### config.mk
export PLATFORM = asap7
export DESIGN_NAME = match_delay_pipe
export DESIGN_NICKNAME = d
export VERILOG_FILES = /design/src/rtl/match_delay_pipe.sv
export SDC_FILE = /design/constraint.sdc
export NUM_CORES = 1
export LEC_CHECK = 0
export BUFFER_PORTS_ARGS = -buffer_cell BUFx2_ASAP7_75t_R
export CAP_MARGIN = 25
export CORE_MARGIN = 1
export CORE_UTILIZATION = 30
export CORNER = WC
export DETAILED_ROUTE_END_ITERATION = 12
export GPL_TIMING_DRIVEN = 0
export PLACE_DENSITY = 0.52
export SYNTH_ARGS = -nofsm -noshare
export SYNTH_HDL_FRONTEND = slang
export SYNTH_SLANG_ARGS = --single-unit
### constraint.sdc
# times in ps, capacitances in fF
create_clock -name clk -period 1850 [get_ports clk]
set_clock_uncertainty 15 [all_clocks]
set_input_delay 370 -clock clk [delete_from_list [all_inputs] [get_ports clk]]
set_output_delay 370 -clock clk [all_outputs]
set_load 1 [all_outputs]
### src/rtl/match_delay_pipe.sv
// match_delay_pipe
//   Multi-channel delay-matching pipeline with a run-time programmable delay.
//   Side-band data and a valid flag are delayed by exactly delay_cur enabled
//   cycles. This keeps them aligned with the results of variable-latency
//   arithmetic units.
//
// Ports
//   clk        : clock
//   reset_l    : asynchronous active-low reset
//   ce         : advance enable; 0 holds every stage and the in-flight count
//   flush      : clear all in-flight valid flags (data bits are kept)
//   delay_load : load min(delay_sel, MAX_DELAY) into delay_cur; implies flush
//   delay_sel  : requested delay
//   i_valid    : input sample valid
//   i          : input data, channel c in bits [c*WIDTH +: WIDTH]
//   o_valid    : delayed valid
//   o          : delayed data
//   delay_cur  : active delay
//   in_flight  : number of valid samples inside the active delay window
//   busy       : in_flight != 0
module match_delay_pipe #(
    parameter int WIDTH         = 1,
    parameter int CHANNELS      = 1,
    parameter int MAX_DELAY     = 16,
    parameter int DEFAULT_DELAY = 4,
    parameter int ZERO_INVALID  = 0,
    parameter int DW            = $clog2(MAX_DELAY + 1)
) (
    input  logic                        clk,
    input  logic                        reset_l,
    input  logic                        ce,
    input  logic                        flush,
    input  logic                        delay_load,
    input  logic [DW-1:0]               delay_sel,
    input  logic                        i_valid,
    input  logic [CHANNELS*WIDTH-1:0]   i,
    output logic                        o_valid,
    output logic [CHANNELS*WIDTH-1:0]   o,
    output logic [DW-1:0]               delay_cur,
    output logic [DW-1:0]               in_flight,
    output logic                        busy
);

    localparam int DATA_W = CHANNELS * WIDTH;

    logic [DATA_W-1:0]    data_q [MAX_DELAY];
    logic [MAX_DELAY-1:0] vld_q;
    logic [MAX_DELAY-1:0] vld_d;
    logic [DW-1:0]        delay_cur_q;
    logic [DW-1:0]        delay_cur_d;
    logic [DW-1:0]        in_flight_q;
    logic [DW-1:0]        in_flight_d;

    logic                 flush_all;
    logic                 tap_vld;
    logic [DATA_W-1:0]    tap_data;
    logic                 out_vld;
    logic [DATA_W-1:0]    out_data;

    // A delay reload invalidates everything in flight, because the window changes.
    assign flush_all = flush | delay_load;

    // Tap select: stage[D-1] for D >= 1. D = 0 selects nothing, and the bypass covers that case.
    always_comb begin
        tap_vld  = 1'b0;
        tap_data = '0;
        for (int k = 0; k < MAX_DELAY; k++) begin
            if (delay_cur_q == DW'(k + 1)) begin
                tap_vld  = vld_q[k];
                tap_data = data_q[k];
            end
        end
    end

    always_comb begin
        vld_d = vld_q;
        if (flush_all) begin
            vld_d = '0;
        end else if (ce) begin
            vld_d[0] = i_valid;
            for (int k = 1; k < MAX_DELAY; k++) begin
                vld_d[k] = vld_q[k-1];
            end
        end
    end

    // The count only moves on an advancing cycle with a non-zero window. A sample
    // entering and one leaving on the same edge cancel out.
    always_comb begin
        in_flight_d = in_flight_q;
        if (flush_all) begin
            in_flight_d = '0;
        end else if (ce && (delay_cur_q != '0)) begin
            in_flight_d = in_flight_q + {{(DW-1){1'b0}}, i_valid}
                                      - {{(DW-1){1'b0}}, tap_vld};
        end
    end

    always_comb begin
        delay_cur_d = delay_cur_q;
        if (delay_load) begin
            delay_cur_d = (delay_sel > DW'(MAX_DELAY)) ? DW'(MAX_DELAY) : delay_sel;
        end
    end

    always_ff @(posedge clk or negedge reset_l) begin
        if (!reset_l) begin
            for (int k = 0; k < MAX_DELAY; k++) begin
                data_q[k] <= '0;
            end
        end else if (ce) begin
            data_q[0] <= i;
            for (int k = 1; k < MAX_DELAY; k++) begin
                data_q[k] <= data_q[k-1];
            end
        end
    end

    always_ff @(posedge clk or negedge reset_l) begin
        if (!reset_l) begin
            vld_q       <= '0;
            in_flight_q <= '0;
            delay_cur_q <= DW'(DEFAULT_DELAY);
        end else begin
            vld_q       <= vld_d;
            in_flight_q <= in_flight_d;
            delay_cur_q <= delay_cur_d;
        end
    end

    // With delay 0, the input passes straight through. A flush in the same cycle
    // suppresses the valid, the same way it drops the sample in the registered path.
    always_comb begin
        if (delay_cur_q == '0) begin
            out_vld  = i_valid & ~flush;
            out_data = i;
        end else begin
            out_vld  = tap_vld;
            out_data = tap_data;
        end
    end

    assign o_valid   = out_vld;
    assign o         = ((ZERO_INVALID != 0) && !out_vld) ? '0 : out_data;
    assign delay_cur = delay_cur_q;
    assign in_flight = in_flight_q;
    assign busy      = (in_flight_q != '0);

endmodule

==> results.py <==
metrics = {
    "worst_setup_path": {
        "rr_startpoint": "delay_cur[1]",
        "worstPathRequired_ps": 1465,
        "slowest_stage": "DFFASRHQNx1",
        "endpoint_kind": "output port",
        "r2r_setup_slack_ps": 1060,
        "r2r_end": "in_flight[4]",
        "start_kind": "flop",
        "crit_fanout": 8,
        "rr_worst_depth": 15,
        "worst-setup-path-type": "flop to output port",
        "arrival_ps": 602,
        "path_cells": "BUFx2 > INVx2 > OR3x1 > OA33x2 > AO21x1 > AO221x1 > AO32x1 > AO21x1 > NAND2x1 > BUFx2",
        "crit_path_max_incr_delay_ps": 90,
    },
    "global_routing": {
        "grt_pass1_wl_um": 1342,
        "first_global_vias": 2660,
        "grt_max_degree": 43,
        "gr-total-overflow": 0,
        "grt_use_total_pct": 5.894,
    },
    "die": {
        "dieWidth_um": 13.29,
        "start_util_pct": 30.76,
        "pin_count": 25,
        "die_h_um": 13.29,
        "core_area_um2": 124.3,
        "die_area_um2": 176.6,
        "num_rows": 41,
    },
    "clock_tree": {
        "post_cts_resized": 0,
        "cts_tree": "done",
        "path_clk_slew_ps": 38,
        "cts.htree.levels": 2,
        "clockBufferDepth": 2,
        "cts_sinks": 42,
        "cts_hold_buffers": 0,
        "postCtsSetupBuffers": 0,
        "numCtsBuffers": 5,
        "root_buffer": "BUFx4",
        "clkLatencyLatePin_ps": 83,
    },
    "hold_path": {
        "holdPathStages": 2,
        "holdPathEnd": "data_q[10]",
        "hold_path_class": "flop to flop",
        "hp-start": "data_q[11]",
    },
    "routing": {
        "wirelength_um": 842,
        "drc": 0,
        "via_count": 2867,
        "routedWlPerCell_um": 1.884,
        "drtPass1Iterations": 4,
        "ant_nets": 0,
        "avgViaCountPerCell": 6.414,
        "drt_iter0_markers": 106,
    },
    "synthesis": {
        "syn-cell-area_um2": 38.24,
        "synthCells": 291,
        "ys_warn_count": 1,
        "yosys_register_bits": 42,
        "avgSynthCellArea_um2": 0.1314,
        "ys_seq_area_share_pct": 41.63,
        "synthTopCellsByArea": "DFFASRHQNx1 42%, NAND2x1 9.4%, OA211x2 6.4%, BUFx2 5.7%, OA21x2 5.3%",
        "synth_top_area_cell": "DFFASRHQNx1",
        "yosys.area.top_type_share_pct": 41.63,
        "synth.distinct_cells": 32,
    },
    "power": {
        "power_density_mw_per_mm2": 1032,
        "leakagePower_uw": 0.4656,
        "vdd_drop_max_uv": 500.8,
    },
    "sta": {
        "setup_viol": 0,
        "layout_setup_ws_ps": 863.3,
        "fin_crit_ps": 986.7,
        "timing.fmax_ghz": 1.013,
        "rsz0062_at_grt": "false",
        "hold_viol": 0,
        "tns_ps": 0,
        "relSlewSlack_pct": 59.21,
        "maxSlewViolCount": 0,
        "fin_crit_sh_pct": 53.34,
        "tightest_slew_ps": 130.5,
    },
    "final_layout": {
        "drive_gt1_share_pct": 35.07,
        "final_common_cell": "BUFx2",
        "finalInstanceArea_um2": 45.61,
        "fin_nets": 377,
        "syn_to_final_growth_pct": 19.25,
        "fillers": 654,
        "final_cell_mix": "53 x BUFx2, 42 x DFFASRHQNx1, 42 x TIEHIx1, 41 x NAND2x1, 35 x INVx1",
        "n_antenna_cell": 0,
    },
    "place": {
        "hpwl_um": 609.8,
        "port_buffers": 23,
        "pre_cts_slack_ps": 871.3,
        "placed_cell_area_um2": 44.10,
        "gp_congestion": 0.5507,
    },
    "status": {
        "status": "completed",
    },
    "flow_run": {
        "drv_cap": 0,
    },
}
-- worst max-delay path, delay by kind of cell (launching register included) --
family	cells	cell delay [ps]
compound gates	5	225
buf+inv	3	112
flops	1	90
simple gates	2	89
-- state kept, by name, indices dropped and copies added (netlist names) --
name,count
vld_q,16
delay_cur,5
data_q,16
in_flight,5
-- where the power goes --
part,internal [uW],total [uW],switching (uW)
logic,6.17,13.7,7.16
clock network,7.22,14.2,6.93
registers,17.6,19.2,1.51
-- kinds of logic (layout without fill, tap and decap cells) --
kind of cell | after synthesis | in the layout | synth area share [%]
AND/OR/NAND/NOR | 99 | 99 | 24.21
AO/OA/AOI/OAI | 73 | 73 | 20.93
buffers and inverters | 73 | 106 | 11.74
flip-flops | 42 | 42 | 41.63
XOR/XNOR | 2 | 2 | 0.8387
adder cells (fa/ha/maj) | 1 | 1 | 0.5337
other | 1 | 42 | 0.1144
-- worst max path at each step --
| stage | from | end | slack, ps |
|---|---|---|---|
| 3_3_place_gp | i | o | 872 |
| 2_1_floorplan | i | o | 936 |
| 6_report | delay_cur[1] | o | 863 |
| 5_1_grt | delay_cur[1] | o | 840 |
| 3_5_place_dp | i | o | 871 |
| 4_1_cts | delay_cur[1] | o | 860 |
-- synth_stat cells --
cell,instances
AND2x2,7
AND3x1,6
AND4x1,7
AND5x1,4
AO21x1,14
AO221x1,1
AO22x1,3
AO32x1,4
AOI21x1,1
AOI22x1,1
BUFx2,30
BUFx3,1
BUFx6f,3
DFFASRHQNx1,42
FAx1,1
INVx1,35
INVx2,3
INVx3,1
NAND2x1,41
NAND2x2,1
NOR2x1,6
NOR2x2,1
OA211x2,21
OA21x2,20
OA33x2,3
OAI21x1,5
OR2x2,2
OR3x1,11
OR4x1,8
OR5x1,5
TIEHIx1,1
XNOR2x2,2
-- per-layer routing --
layer,up-vias,track usage (%),wire length (um)
M1,1091,-,-
M2,1616,14.55,367
M3,135,11.27,400
M4,25,1.432,49
M5,0,1.716,24
M6,0,0,0
M7,-,0,0
-- cell type report --
class                      instances  area, um2  area share (%)
multi-input combinational        175      17.79           39.00
sequential                        42      15.92           34.91
buffer                            34      2.712           5.946
tap                               82      2.391           5.243
timing repair buffer              25      2.202           4.827
tie                               42      1.837           4.028
inverter                          39      1.779           3.900
clock buffer                       7     0.8894           1.950
clock inverter                     1    0.08748          0.1918
-- stage by stage --
| step | util [%] | cells | total power, uW | hold slack (ps) |
|---|---|---|---|---|
| final | 36.68 | 447 | 47.08 | 87.03 |
| after global routing | 36.68 | 447 | 49.23 | 90.98 |
| after CTS | 36.26 | 445 | 47.31 | 87.97 |
| after detailed placement | 35.47 | 437 | 33.10 | 88.47 |
| after global placement | 35.47 | 437 | 33.10 | 87.70 |
| after floorplan | - | 332 | 30.06 | 84.09 |
Note: power is estimated with default switching activity, not from simulation.
